==> src/rtl/binary_clock_top.sv <==
// binary_clock_top: 24-hour binary wall clock.
// HH:MM kept as BCD digits dh1:dh0:dm1:dm0, advanced by a seconds prescaler
// or by an active-low set button (one minute per MAIN_CLK/8 cycles).
// LED[3:0] shows dm0, LED[4] is a 1 Hz heartbeat.
// Optional macro WS2812_EN: when defined, the digits are rendered as a
// 4x4 binary matrix on a 16-pixel WS2812 chain; otherwise WS2812_DATA is 0.
module binary_clock_top #(
   parameter int          MAIN_CLK   = 12000000,
   parameter logic [23:0] LED_COLOUR = 24'h001F00
) (
   input  logic       CLK,
   input  logic       RST,
   input  logic       BTN,
   output logic [4:0] LED,
   output logic       WS2812_DATA
);

   localparam int SET_DIV = (MAIN_CLK / 8 > 1) ? MAIN_CLK / 8 : 1;
   localparam int PW      = $clog2(MAIN_CLK);
   localparam int SW      = (SET_DIV > 1) ? $clog2(SET_DIV) : 1;
   localparam logic [PW-1:0] PRESC_MAX = PW'(MAIN_CLK - 1);
   localparam logic [SW-1:0] SET_MAX   = SW'(SET_DIV - 1);

   logic          btn_meta, btn_sync, pressed;
   logic [PW-1:0] presc;
   logic          tick, heartbeat;
   logic [SW-1:0] set_cnt;
   logic          set_step;
   logic [5:0]    sec;
   logic          min_inc;
   logic [3:0]    dh1, dh0, dm1, dm0;

   // Two-flop synchronizer for the asynchronous button; idles released.
   always_ff @(posedge CLK or posedge RST) begin
      if (RST) begin
         btn_meta <= 1'b1;
         btn_sync <= 1'b1;
      end else begin
         btn_meta <= BTN;
         btn_sync <= btn_meta;
      end
   end

   assign pressed = ~btn_sync;
   assign tick    = (presc == PRESC_MAX);

   // Free-running one-second prescaler and heartbeat toggle.
   always_ff @(posedge CLK or posedge RST) begin
      if (RST) begin
         presc     <= '0;
         heartbeat <= 1'b0;
      end else if (tick) begin
         presc     <= '0;
         heartbeat <= ~heartbeat;
      end else begin
         presc <= presc + PW'(1);
      end
   end

   // Set-step divider, restarted whenever the button is released.
   always_ff @(posedge CLK or posedge RST) begin
      if (RST) begin
         set_cnt <= '0;
      end else if (!pressed || set_cnt == SET_MAX) begin
         set_cnt <= '0;
      end else begin
         set_cnt <= set_cnt + SW'(1);
      end
   end

   assign set_step = pressed && (set_cnt == SET_MAX);

   // Seconds 0..59, held at zero while setting.
   always_ff @(posedge CLK or posedge RST) begin
      if (RST) begin
         sec <= '0;
      end else if (pressed) begin
         sec <= '0;
      end else if (tick) begin
         sec <= (sec == 6'd59) ? 6'd0 : sec + 6'd1;
      end
   end

   // Seconds are held during set, so carry and set-step are mutually exclusive.
   assign min_inc = (!pressed && tick && sec == 6'd59) || set_step;

   // BCD minute/hour carry chain with 23:59 -> 00:00 wrap.
   always_ff @(posedge CLK or posedge RST) begin
      if (RST) begin
         dh1 <= '0;
         dh0 <= '0;
         dm1 <= '0;
         dm0 <= '0;
      end else if (min_inc) begin
         if (dm0 == 4'd9) begin
            dm0 <= '0;
            if (dm1 == 4'd5) begin
               dm1 <= '0;
               if (dh1 == 4'd2 && dh0 == 4'd3) begin
                  dh1 <= '0;
                  dh0 <= '0;
               end else if (dh0 == 4'd9) begin
                  dh0 <= '0;
                  dh1 <= dh1 + 4'd1;
               end else begin
                  dh0 <= dh0 + 4'd1;
               end
            end else begin
               dm1 <= dm1 + 4'd1;
            end
         end else begin
            dm0 <= dm0 + 4'd1;
         end
      end
   end

   assign LED = {heartbeat, dm0};

`ifdef WS2812_EN
   localparam int T_BIT = (MAIN_CLK / 800000 > 3) ? MAIN_CLK / 800000 : 3;
   localparam int T0H   = (T_BIT / 3 > 1) ? T_BIT / 3 : 1;
   localparam int T1H   = ((2 * T_BIT) / 3 > 2) ? (2 * T_BIT) / 3 : 2;
   localparam int T_RST = (MAIN_CLK / 16000 > 2) ? MAIN_CLK / 16000 : 2;
   localparam int CMAX  = (T_BIT > T_RST) ? T_BIT : T_RST;
   localparam int CW    = $clog2(CMAX + 1);

   typedef enum logic [1:0] {S_IDLE, S_BIT, S_GAP} ws_state_t;

   ws_state_t   state, state_nxt;
   logic [CW-1:0] cyc;
   logic [3:0]  pix;
   logic [4:0]  pbit;
   logic [15:0] frame;
   logic [23:0] shreg;
   logic        bit_end, last_bit, gap_end;
   logic        data_d, data_q;

   assign bit_end  = (cyc == CW'(T_BIT - 1));
   assign last_bit = (pix == 4'd15) && (pbit == 5'd23);
   assign gap_end  = (cyc == CW'(T_RST - 1));

   // Serializer state register.
   always_ff @(posedge CLK or posedge RST) begin
      if (RST) state <= S_IDLE;
      else     state <= state_nxt;
   end

   // Next state: latch, 384 bits, reset gap, repeat.
   always_comb begin
      state_nxt = state;
      case (state)
         S_IDLE:  state_nxt = S_BIT;
         S_BIT:   if (bit_end && last_bit) state_nxt = S_GAP;
         S_GAP:   if (gap_end) state_nxt = S_IDLE;
         default: state_nxt = S_IDLE;
      endcase
   end

   // Line level: high for T1H/T0H at the start of each bit slot.
   always_comb begin
      data_d = 1'b0;
      if (state == S_BIT)
         data_d = shreg[23] ? (cyc < CW'(T1H)) : (cyc < CW'(T0H));
   end

   // Frame datapath: digits latched at frame start, pixel and bit shifters,
   // and a registered output so the pin is glitch-free.
   always_ff @(posedge CLK or posedge RST) begin
      if (RST) begin
         cyc    <= '0;
         pix    <= '0;
         pbit   <= '0;
         frame  <= '0;
         shreg  <= '0;
         data_q <= 1'b0;
      end else begin
         data_q <= data_d;
         case (state)
            S_IDLE: begin
               frame <= {dh1, dh0, dm1, dm0};
               shreg <= dh1[3] ? LED_COLOUR : '0;
               cyc   <= '0;
               pix   <= '0;
               pbit  <= '0;
            end
            S_BIT: begin
               if (bit_end) begin
                  cyc <= '0;
                  if (pbit == 5'd23) begin
                     pbit  <= '0;
                     pix   <= pix + 4'd1;
                     frame <= {frame[14:0], 1'b0};
                     shreg <= frame[14] ? LED_COLOUR : '0;
                  end else begin
                     pbit  <= pbit + 5'd1;
                     shreg <= {shreg[22:0], 1'b0};
                  end
               end else begin
                  cyc <= cyc + CW'(1);
               end
            end
            default: cyc <= gap_end ? '0 : cyc + CW'(1);
         endcase
      end
   end

   assign WS2812_DATA = data_q;
`else
   logic unused_colour;
   assign unused_colour = ^LED_COLOUR;
   assign WS2812_DATA   = 1'b0;
`endif

endmodule

==> config.mk <==
export PLATFORM = asap7
export DESIGN_NAME = binary_clock_top
export DESIGN_NICKNAME = d
export VERILOG_FILES = /design/src/rtl/binary_clock_top.sv
export SDC_FILE = /design/constraint.sdc
export NUM_CORES = 1
export LEC_CHECK = 0
export BUFFER_PORTS_ARGS = -buffer_cell BUFx2_ASAP7_75t_R
export CORE_MARGIN = 1
export CORE_UTILIZATION = 56
export CORNER = WC
export DETAILED_ROUTE_END_ITERATION = 10
export GPL_TIMING_DRIVEN = 0
export HOLD_SLACK_MARGIN = 5.0
export PLACE_DENSITY = 0.79
export SLEW_MARGIN = 10
export SYNTH_ARGS = -nofsm -noshare
export SYNTH_HDL_FRONTEND = slang
export SYNTH_SLANG_ARGS = --single-unit
==> constraint.sdc <==
# times in ps, capacitances in fF
create_clock -name CLK -period 495 [get_ports CLK]
set_clock_uncertainty 15 [all_clocks]
set_input_delay 74.25 -clock CLK [delete_from_list [all_inputs] [get_ports CLK]]
set_output_delay 74.25 -clock CLK [all_outputs]
set_load 2 [all_outputs]
* Word-level counts from Yosys, hierarchy flattened
Cells that the tools add are included.
** Cells by class
- Bitwise gates (word level) :: 2
- $add $sub $neg :: 4
- $mul :: 0
- Magnitude comparators :: 0
- Equal/unequal tests :: 5
- Reduce and logical (&&, ||, !) cells :: 5
- Muxes and demuxes :: 6
- Div/mod/pow operators :: 0
- Shift operators :: 0
** Operators with widths (count)
- $add A24 B1 Y24 const B :: 1
- $eq A24 B24 Y1 const B :: 1
- $mux W24 :: 1
- $add A21 B1 Y21 const B :: 1
- $eq A21 B21 Y1 const B :: 1
- $mux W21 :: 1
- $mux W6 :: 3
- $add A6 B1 Y6 const B :: 1
- $eq A6 B6 Y1 const B :: 1
- $add A4 B1 Y4 const B :: 1
- $eq A4 B4 Y1 const B :: 1
- $mux W4 :: 1
- $logic_and A1 B1 Y1 :: 3
- $logic_or A1 B1 Y1 :: 2
- $ne A2 B1 Y1 const B :: 1
- $not A1 Y1 :: 2
** Word-level totals
- Register bits :: 58
- Memories kept :: 0
- Bits of input ports :: 3
- Latch bits :: 0
- Memory bits (read-only) :: 0
- Memory bits (writable) :: 0

* Depth between registers and ports, before layout
Gate-level depths: netlist of the first run.
- Word-level depth :: 4
- Gate-level depth with buffers :: 8
- Mapped depth without buffers :: 6

* Worst setup path after synthesis of the first run
No wires, ideal clock.
- Path type :: reg-to-reg
- From :: register set_cnt[0]
- To :: register set_cnt[20]
- Cell stages (with the launch flop) :: 8
- Setup slack :: -54.1 ps
- Library setup time :: 33.3 ps
- Arrival :: 500.8 ps
- Path buffers :: 1
- Period minus slack after synthesis :: 549.1 ps
- Cell sequence :: DFFASRHQNx1 OR5x1 BUFx6f OR4x1 OR5x1 OR2x2 XOR2x2 AND2x4
** On the way
- Cells in the longest elaborated chain, start to end :: 3
- Elaborated cells on any way between the ends :: 4
- Classes of those cells :: add/sub: 1; eq/ne: 1; mux: 1; reduce/logical: 1
** Ends and longest elaborated chain
- start, declared :: line 27 : logic [SW-1:0] set_cnt;
- start signal, assigned :: line 67 : set_cnt <= set_cnt + SW'(1);
- parallel branches: the longest is 2 deep, another holds $add A21 B1 Y21
- $mux W21 (*) :: line 64 : end else if (!pressed || set_cnt == SET_MAX) begin
Mark *: on every way between the ends.
A chain may end at the register's enable or synchronous reset.

* Worst setup path after layout of the first run
- From :: register set_cnt[5]
- To :: register set_cnt[20]
Same word-level chain as after synthesis.

==> results of run 1 <==
## per-layer routing
layer / track usage (%) / wire, µm / vias up
M7: 0 / 0 / -
M6: 0 / 0 / 0
M5: 2.85 / 14 / 0
M4: 2.02 / 62 / 19
M3: 14.3 / 328 / 157
M2: 17.3 / 255 / 1580
M1: - / - / 1082
## kinds of logic (layout without fill, tap and decap cells)
family                    count (synthesis)  after routing  share of synthesized area [%]
and+or+nand+nor                         122            122                           26.6
DFF                                      58             58                           52.1
AOI/OAI and AO/OA                        30             30                           8.57
buffers and inverters                    27             98                           3.77
xor gates and xnor gates                 23             23                           8.74
other                                     2             59                          0.207
## where the power goes
| part | internal [mW] | leakage [nW] | switching (mW) |
|---|---|---|---|
| combinational | 0.0132 | 427 | 0.0165 |
| sequential | 0.0714 | 113 | 0.00401 |
| clock | 0.0462 | 28.8 | 0.0375 |
| total | 0.131 | 569 | 0.0580 |
## final timing paths
check / cells after the start / end / slack, ps
max: 6 / set_cnt[20] / -35
max reg2reg: 6 / set_cnt[20] / -35
max in group asynchronous: 6 / sec[2] / 311
min reg2reg: 1 / btn_sync / 53
min: 4 / set_cnt[15] / 26
min in group CLK: 4 / btn_meta / 38
## stage by stage
step                      hold slack, ps  utilization, %
after global placement              53.6            65.2
after global routing                20.7            73.5
after detailed placement            54.2            66.0
after floorplan                     40.4               -
after CTS                           9.03            71.9
final                               26.0            73.5
## critical path, delay by kind of cell, from the launching register on
kind / cells / cell delay (ps)
xor+xnor: 1 / 51
flops: 1 / 127
simple gates: 5 / 307
## state kept, by name, indices dropped and copies added (netlist names)
register and cells:
heartbeat 1, btn_meta 1, presc 24, sec 6
dm0 4, btn_sync 1, set_cnt 21
## placed cells by master (no fill, tap or decap), types with 13 or more instances in the layout
master and n:
DFFASRHQNx1 58, OR4x1 14, OAI21x1 14, INVx1 15, NAND2x1 20, OR3x1 21
XOR2x2 19, AND2x2 15, AND3x1 19, BUFx2 66, TIEHIx1 58, OR2x2 13
## layout make-up
class | instances | area [µm²] | area share [%]
clock buffers | 16 | 1.74 | 3.27
well taps | 62 | 1.81 | 3.40
inverters | 16 | 0.729 | 1.37
repair buffers | 55 | 4.58 | 8.62
plain buffers | 11 | 1.01 | 1.89
multi-input cells | 175 | 18.7 | 35.2
tie cells | 59 | 2.58 | 4.86
flip-flops and latches | 58 | 22.0 | 41.4
## what timing repair did
action                                 CTS  global route
pin swaps                               11            13
endpoints found under the hold margin   12             1
gates cloned                             0             0
resized for setup                        4             2
setup buffers                           28            13
setup endpoints to repair               22            14
hold buffers                             4             1
==> impl_metrics.csv, run 1 <==
group,metric,value,unit
run_status,outcome,"finished, violations left",
run_status,violations,"setup timing",
synthesis,netlist_top_cells_area,"DFFASRHQNx1 52%, XOR2x2 7.2%, OR3x1 4.8%",
sta,period_needed,530,ps
setup_path,cpPeakStageDelay,127,ps
sta,rsz0062_at_grt,"yes",
pwr,ir_worst_vdd,1.45,mV
pwr,power_density,3560,nW/µm²
setup_path,crit_start,"set_cnt[5]",
sta,relSlewSlack,69.8,%
placed_design,dp.cells,390,
clocking,cts.sinks,58,
synthesis,synthArstFlopShare,100,%
floorplanning,dieWidth,10.7,µm
detailed_routing,drtPass1Iterations,4,
layout,layout-drive-gt1-share,37.2,%
layout,fin_cells,452,
clocking,root_buffer,"BUFx2",
pwr,p_leak,569,nW
setup_path,worst_setup_path_end_kind,"flop",
sta,final_max_slew_viol_count,0,
synthesis,synth_top_area_share,52.1,%
floorplanning,core,72.3,µm²
placed_design,post-place-ws,-76.4,ps
floorplanning,die_h,10.7,µm
detailed_routing,drt_iter0_markers,65,
sta,timing.final.hold_violations,0,
setup_path,path_class,"flop to flop",
detailed_routing,ant_nets,0,
sta,clock.fmax,1890,MHz
layout,fill_cells,368,
synthesis,yosysTopAreaCell,"DFFASRHQNx1",
setup_path,cp_max_fo,5,
sta,finalSetupTns,-139,ps
detailed_routing,vias,2838,
synthesis,ys_warn_count,1,
min_path,hp-class,"input port to asynchronous set/reset pin",
clocking,cts_tree,"built",
placed_design,post_dp_cell_area,47.7,µm²
clocking,clockBufferDepth,2,
job,cap_violations,0,
setup_path,critPathRequiredTime,542,ps
detailed_routing,drt_wl_total,662,µm
grt,overflow,0,
setup_path,worstPathArrival,577,ps
floorplanning,initial_core_util,58.4,%
pwr,total_power,0.189,mW
floorplanning,io_pins,9,
placed_design,gp_congestion,0.534,
synthesis,synth_cells,262,
grt,grt_pass1_vias,2525,
sta,finalSetupViolCount,14,
clocking,htree_levels,3,
grt,grt_use_total,7.39,%
sta,min_period_over_period,107,%
setup_path,path_cells,"OR3x1 -> OR4x1 -> OR5x1 -> OR2x2 -> XOR2x2 -> AND2x4",
sta,worst_pin_slew,96.6,ps
setup_path,cp-start-kind,"flop",
synthesis,synth-seq-cells,58,
synthesis,syn_area,42.2,µm²
setup_path,r2r_start,"set_cnt[5]",
synthesis,synth_most_common_cell,"DFFASRHQNx1",
detailed_routing,wl_per_cell,1.46,µm
layout,diodes,0,
grt,grt_pass1_wl,1090,µm
placed_design,numPortBuffers,7,
synthesis,yosysSeqAreaShare,52.1,%
synthesis,ys.flop_type,"DFFASRHQNx1",
setup_path,critical-path-slowest-cell,"DFFASRHQNx1",
clocking,cts_buffers,9,
grt,grt_max_degree,28,
layout,synthToLayoutAreaGrowth,25.9,%
clocking,path_clk_slew,44,ps
floorplanning,placementRows,31,
layout,design_area,53.1,µm²
detailed_routing,viasPerCell,6.28,
floorplanning,dieArea,114,µm²
placed_design,dp_hpwl,439,µm
clocking,clk_latency,92,ps
synthesis,avgSynthCellArea,0.161,µm²
layout,layout.nets,388,
detailed_routing,remaining_drc_errors,0,
synthesis,yosysUniqueCellTypes,29,
sta,setup_slack,-35.4,ps
synthesis,synth_common_cells,"58 x DFFASRHQNx1, 23 x OR3x1, 20 x NAND2x1, 19 x AND3x1, 19 x XOR2x2",
Power figures use the tool's default switching activity.
==> run 2: changes to the inputs <==
- CORE_UTILIZATION: 56 -> 57
- CTS_BUF_LIST: default -> BUFx2_ASAP7_75t_R
- PLACE_DENSITY: 0.79 -> 0.8
==> run 2 against run 1 <==
  * The flow still finishes with violations (setup timing)
  * Die area fell by 1.4%
  * Maximum frequency up 3.6%
  * Clock-buffer cell count is 3 lower
  * Sequential share of layout area increased by 0.80 points
  * Clock power decreased by 34%
  * First-iteration DRC count increased by 51%
  * Wire length down 0.45%
  * Sequential cell count unchanged
  * Hold slack lost 6.4 ps
  * Critical endpoint is now set_cnt[17]
  * Largest power group is now sequential cells
  * Highest routed layer unchanged
==> impl_metrics.csv, run 2 (synthesis gave the netlist of run 1 again) <==
group,metric,value,unit
sta,rsz0062_at_grt,"yes",
job,cap_violations,0,
setup_path,worstPathArrival,558,ps
min_path,hp-class,"input port to flop",
clocking,clk_latency,89,ps
detailed_routing,wl_m3,342,µm
clocking,clockBufferDepth,2,
detailed_routing,drtPass1Iterations,2,
run_status,violations,"setup timing",
detailed_routing,route.m4.wl,51,µm
detailed_routing,wl_per_cell,1.48,µm
min_path,min_from,"BTN",
sta,setup_slack,-17.0,ps
layout,regMostFlops,"presc",
sta,clock.fmax,1950,MHz
detailed_routing,vias,2800,
pwr,power_density,3060,nW/µm²
setup_path,worst_setup_path_end_kind,"flop",
layout,largestRegisters,"presc (24), set_cnt (21), sec (6)",
placed_design,dp_hpwl,443,µm
detailed_routing,remaining_drc_errors,0,
setup_path,critical-path-slowest-cell,"DFFASRHQNx1",
placed_design,post-place-ws,-78.0,ps
run_status,outcome,"finished, violations left",
clocking,root_buffer,"BUFx2",
setup_path,path_class,"flop to flop",
detailed_routing,ant_nets,0,
setup_path,worst-path-buf-inv,1,
pwr,ir_worst_vdd,1.44,mV
layout,final_cell_mix,"65 x BUFx2, 58 x DFFASRHQNx1, 58 x TIEHIx1",
sta,relSlewSlack,69.4,%
clocking,path_clk_slew,40,ps
layout,layout.nets,382,
detailed_routing,m2_length,250,µm
grt,overflow,0,
clocking,cts.sinks,58,
layout,layout_commonest_cell,"BUFx2",
sta,worst_pin_slew,97.9,ps
floorplanning,initial_core_util,59.1,%
sta,final_max_slew_viol_count,0,
layout,largest_reg_flops,24,
layout,synthToLayoutAreaGrowth,23.5,%
setup_path,r2r_start,"set_cnt[0]",
setup_path,critPathRequiredTime,541,ps
setup_path,worst_r2r_endpoint,"set_cnt[17]",
setup_path,cp-start-kind,"flop",
setup_path,r2r_cells,7,
pwr,p_leak,550,nW
setup_path,path_delay_family,"simple AND/OR/NAND/NOR gates",
grt,grt_max_degree,29,
placed_design,numPortBuffers,7,
setup_path,path_cells,"OR5x1 -> OR4x1 -> BUFx3 -> OR2x6 -> OR3x1 -> XOR2x2 -> AND2x2",
grt,grt_use_total,7.71,%
floorplanning,io_pins,9,
floorplanning,placementRows,31,
detailed_routing,drt_iter0_markers,98,
clocking,cts_buffers,9,
setup_path,path_depth,7,
sta,period_needed,512,ps
clocking,cts_tree,"built",
setup_path,rrSetupSlack,-17,ps
floorplanning,core,71.4,µm²
setup_path,endpoint,"set_cnt[17]",
detailed_routing,drt_wl_total,659,µm
placed_design,gp_congestion,0.535,
floorplanning,dieArea,112,µm²
setup_path,crit_start,"set_cnt[0]",
sta,timing.final.hold_violations,0,
floorplanning,die_h,10.6,µm
layout,diodes,0,
layout,layout-drive-gt1-share,36.1,%
floorplanning,dieWidth,10.6,µm
sta,min_period_over_period,103,%
setup_path,cp_max_fo,4,
setup_path,cpPeakStageDelay,101,ps
grt,grt_pass1_vias,2645,
placed_design,dp.cells,390,
grt,grt_pass1_wl,1140,µm
clocking,htree_levels,3,
sta,finalSetupViolCount,4,
detailed_routing,viasPerCell,6.31,
layout,fin_cells,444,
-- run 2: worst reg2reg max path: stages, from the launching register on --
cell,delay (ps)
DFFASRHQNx1,101
OR5x1,95
OR4x1,69
BUFx3,37
OR2x6,43
OR3x1,46
XOR2x2,52
AND2x2,28
-- run 2: per-layer routing --
layer / GRT usage [%] / vias up / share of wire [%]
M1: - / 1068 / -
M6: 0 / 0 / 0
M3: 15.8 / 151 / 52
M7: 0 / - / 0
M2: 17.5 / 1565 / 38
M4: 1.96 / 16 / 7.7
M5: 2.45 / 0 / 2.1
-- run 2: worst min-delay path by stage --
stage / to / cells past startpoint / slack [ps]
2_1_floorplan: btn_meta / 0 / 40
3_3_place_gp: btn_sync / 1 / 53
3_5_place_dp: btn_sync / 1 / 55
4_1_cts: btn_meta / 3 / 16
5_1_grt: btn_meta / 3 / 12
6_report: btn_meta / 3 / 20
-- run 2: cell type report --
class | instances | area, µm²
tie | 59 | 2.58
timing repair buffer | 50 | 4.24
tap | 62 | 1.81
fill | 347 | 19.3
clock inverter | 1 | 0.0583
multi-input combinational | 175 | 18.9
sequential | 58 | 22.0
clock buffer | 13 | 0.948
buffer | 10 | 0.919
inverter | 16 | 0.729
-- run 2: where the power goes --
group	switching (mW)	total [mW]	leakage (nW)	internal, mW
logic	0.0162	0.0292	424	0.0126
clock network	0.0342	0.0549	13.0	0.0207
registers	0.00408	0.0756	113	0.0714
-- run 2: metrics by stage --
stage	setup TNS (ps)	area [µm²]	hold slack (ps)	power (mW)	utilization, %
after floorplan	-209	44.8	40.4	0.0980	-
after global placement	-549	47.1	53.1	0.104	66.0
after detailed placement	-510	47.7	54.6	0.106	66.8
after CTS	-167	51.5	16.3	0.160	72.1
after global routing	-131	52.1	12.4	0.166	73.0
final	-48.3	52.1	19.6	0.160	73.0
-- run 2: what timing repair did --
action                     4_1_cts  5_1_grt
pin swaps                       14       12
hold buffers                     4        0
hold endpoints to repair        11        0
gates resized for setup         10        2
setup endpoints to repair       25       16
setup buffers                   27       11
==> run 3: changes to the inputs <==
- ABC_AREA: default -> 1
- CORE_UTILIZATION: 57 -> 64
- PLACE_DENSITY: 0.8 -> 0.84
- clock period: 495 -> 480 ps (I/O delays scaled with it)
==> run 3 against run 2 <==
  * The flow now finishes without violations
  * Critical path depth grew 1
  * Hold slack gained 8.9 ps
  * Non-clock buffer count shrank 37
  * Sequential power grew 2%
  * Design area grew 12%
  * Sequential cell count is the same
  * Via count grew 13%
  * Die area grew 6.8%
  * Sequential share of layout area shrank 4.4 points
  * Largest power group unchanged
==> impl_metrics.csv, run 3 <==
group,metric,value,unit
run_status,outcome,"finished, final reports clean",
layout,fin_cells,514,
layout,layout.nets,448,
setup_path,worst-path-buf-inv,1,
setup_path,cp_common_cell,"NAND2x2",
pwr,comb_power_share,23.9,%
sta,worst_pin_slew,97.6,ps
detailed_routing,drtPass1Iterations,4,
sta,relSlewSlack,69.5,%
pwr,p_sw,0.0674,mW
synthesis,avgSynthCellArea,0.142,µm²
grt,grt_use_total,8.19,%
clocking,cts_buffers,9,
setup_path,path_depth,8,
sta,final_max_slew_viol_count,0,
setup_path,rrSetupSlack,26,ps
placed_design,gp_congestion,0.578,
setup_path,critPathRequiredTime,526,ps
sta,finalSetupViolCount,0,
grt,overflow,0,
detailed_routing,remaining_drc_errors,0,
synthesis,synth_top_area_share,42.8,%
placed_design,dp_hpwl,577,µm
setup_path,crit_start,"presc[0]",
layout,fill_cells,379,
synthesis,ys_warn_count,1,
setup_path,worstPathArrival,500,ps
clocking,htree_levels,3,
setup_path,r2r_start,"presc[0]",
floorplanning,placementRows,32,
layout,synthToLayoutAreaGrowth,13.4,%
sta,rsz0062_at_grt,"no",
detailed_routing,drt_wl_total,750,µm
detailed_routing,ant_nets,0,
sta,min_period_over_period,94.7,%
job,cap_violations,0,
pwr,p_leak,579,nW
detailed_routing,vias,3172,
pwr,share_seq_of_total_power,42.6,%
floorplanning,io_pins,9,
synthesis,syn_area,51.4,µm²
synthesis,ys.flop_type,"DFFASRHQNx1",
clocking,clockBufferDepth,2,
floorplanning,dieWidth,11.0,µm
floorplanning,initial_core_util,66.7,%
clocking,path_clk_slew,49,ps
sta,clock.fmax,2200,MHz
layout,regMostFlops,"presc",
synthesis,netlist_top_cells_area,"DFFASRHQNx1 43%, NOR2x1 10%, XOR2x2 5.3%",
layout,largestRegisters,"presc (24), set_cnt (21), sec (6)",
sta,period_needed,454,ps
clocking,cts.sinks,58,
clocking,cts_tree,"built",
layout,final_cell_mix,"59 x NOR2x1, 58 x DFFASRHQNx1, 58 x TIEHIx1",
setup_path,path_class,"flop to flop",
placed_design,numPortBuffers,7,
synthesis,synth_cells,363,
layout,layout-drive-gt1-share,22.9,%
setup_path,r2r_cells,8,
clocking,cts_setup_buffers,0,
sta,timing.final.hold_violations,0,
detailed_routing,wl_per_cell,1.46,µm
setup_path,path_delay_family,"simple AND/OR/NAND/NOR gates",
setup_path,critical-path-slowest-cell,"DFFASRHQNx1",
min_path,hp-class,"input port to asynchronous set/reset pin",
synthesis,synth_common_cells,"59 x NOR2x1, 58 x DFFASRHQNx1, 45 x INVx1, 29 x NAND2x1, 24 x AND3x1",
setup_path,cp_max_fo,8,
synthesis,synth_most_common_cell,"NOR2x1",
setup_path,cpPeakStageDelay,114,ps
setup_path,cp-start-kind,"flop",
synthesis,synth-seq-cells,58,
pwr,clockPowerShare,33.5,%
grt,grt_pass1_wl,1300,µm
detailed_routing,viasPerCell,6.17,
layout,largest_reg_flops,24,
detailed_routing,drt_iter0_markers,49,
grt,grt_pass1_vias,3026,
clocking,root_buffer,"BUFx2",
synthesis,yosysUniqueCellTypes,32,
floorplanning,die_h,11.0,µm
pwr,power_density,3100,nW/µm²
pwr,p_int,0.113,mW
clocking,clk_latency,92,ps
layout,diodes,0,
placed_design,dp.cells,493,
synthesis,yosysTopAreaCell,"DFFASRHQNx1",
pwr,sw_frac_of_total,37.3,%
grt,grt_max_degree,23,
layout,layout_commonest_cell,"NOR2x1",
setup_path,endpoint,"dm0[2]",
setup_path,worst_setup_path_end_kind,"flop",
floorplanning,dieArea,120,µm²
setup_path,path_cells,"NOR2x2 -> NAND2x2 -> NOR2x2 -> NAND3x2 -> NAND2x2 -> INVx8 -> OAI21x1 -> NAND2x2",
floorplanning,core,77.0,µm²
pwr,total_power,0.180,mW
synthesis,synthArstFlopShare,100,%
setup_path,worst_r2r_endpoint,"dm0[2]",
synthesis,yosysSeqAreaShare,42.8,%
pwr,ir_worst_vdd,1.54,mV
-- run 3: changes by cell type after synthesis, moves of 13 or more --
cell,change
OR4x1,-13
INVx1,+29
NOR2x1,+52
OR3x1,-21
-- run 3: through the flow --
stage	utilization, %	hold slack [ps]	setup slack [ps]	area (µm²)	setup TNS, ps
4_1_cts	75.6	7.33	24.8	58.2	0
3_3_place_gp	73.1	56.0	-76.6	56.2	-151
3_5_place_dp	73.8	55.6	31.3	56.8	0
2_1_floorplan	-	38.1	34.5	53.9	0
6_report	75.7	28.5	25.6	58.3	0
5_1_grt	75.7	25.9	3.24	58.3	0
-- run 3: cell type report --
cell class	count	area [µm²]	area share (%)
plain buffers	9	0.773	1.33
multi-input cells	244	26.2	44.9
clock inverters	4	0.248	0.425
inverters	50	2.38	4.08
tie cells	59	2.58	4.43
flip-flops and latches	58	22.0	37.7
repair buffers	14	1.37	2.35
clock buffers	12	0.875	1.50
well taps	64	1.87	3.20
-- run 3: per-layer routing --
| metal | routed length, µm | up-vias | track usage, % |
|---|---|---|---|
| M7 | 0 | - | 0 |
| M5 | 14 | 0 | 2.52 |
| M6 | 0 | 0 | 0 |
| M2 | 293 | 1762 | 18.6 |
| M3 | 393 | 138 | 17.2 |
| M4 | 49 | 17 | 1.53 |
| M1 | - | 1255 | - |
-- run 3: how the worst min path moves through the flow --
stage	from	to	slack, ps	depth (start not counted)
2_1_floorplan	BTN	btn_meta	38	0
3_5_place_dp	btn_meta	btn_sync	56	1
4_1_cts	BTN	btn_meta	7	3
6_report	RST	sec[1]	29	4
5_1_grt	RST	sec[1]	26	4
3_3_place_gp	btn_meta	btn_sync	56	1
-- run 3: cells by family after synthesis --
| kind of cell | share of synthesized area, % |
|---|---|
| buffers and inverters | 6.07 |
| other | 0.170 |
| AOI/OAI and AO/OA | 12.0 |
| DFF | 42.8 |
| xor gates and xnor gates | 6.24 |
| and+or+nand+nor | 32.7 |
-- run 3: worst register-to-register path: cells and delay by family (launching register included) --
kind	cells	stage delay (ps)
AO/OA/AOI/OAI	1	24
flip-flops	1	114
buffers and inverters	1	28
AND/OR/NAND/NOR	6	245
-- run 3: power by group through the flow --
stage	Sequential, mW	Clock [mW]	Combinational (mW)
4_1_cts	0.0769	0.0610	0.0431
6_report	0.0768	0.0604	0.0432
3_5_place_dp	0.0792	0	0.0427
3_3_place_gp	0.0791	0	0.0409
5_1_grt	0.0771	0.0651	0.0455
2_1_floorplan	0.0787	0	0.0356
-- run 3: timing repair --
| item | 4_1_cts | 5_1_grt |
|---|---|---|
| hold buffers | 4 | 1 |
| hold endpoints to repair | 18 | 1 |
| resized for setup | 0 | 0 |
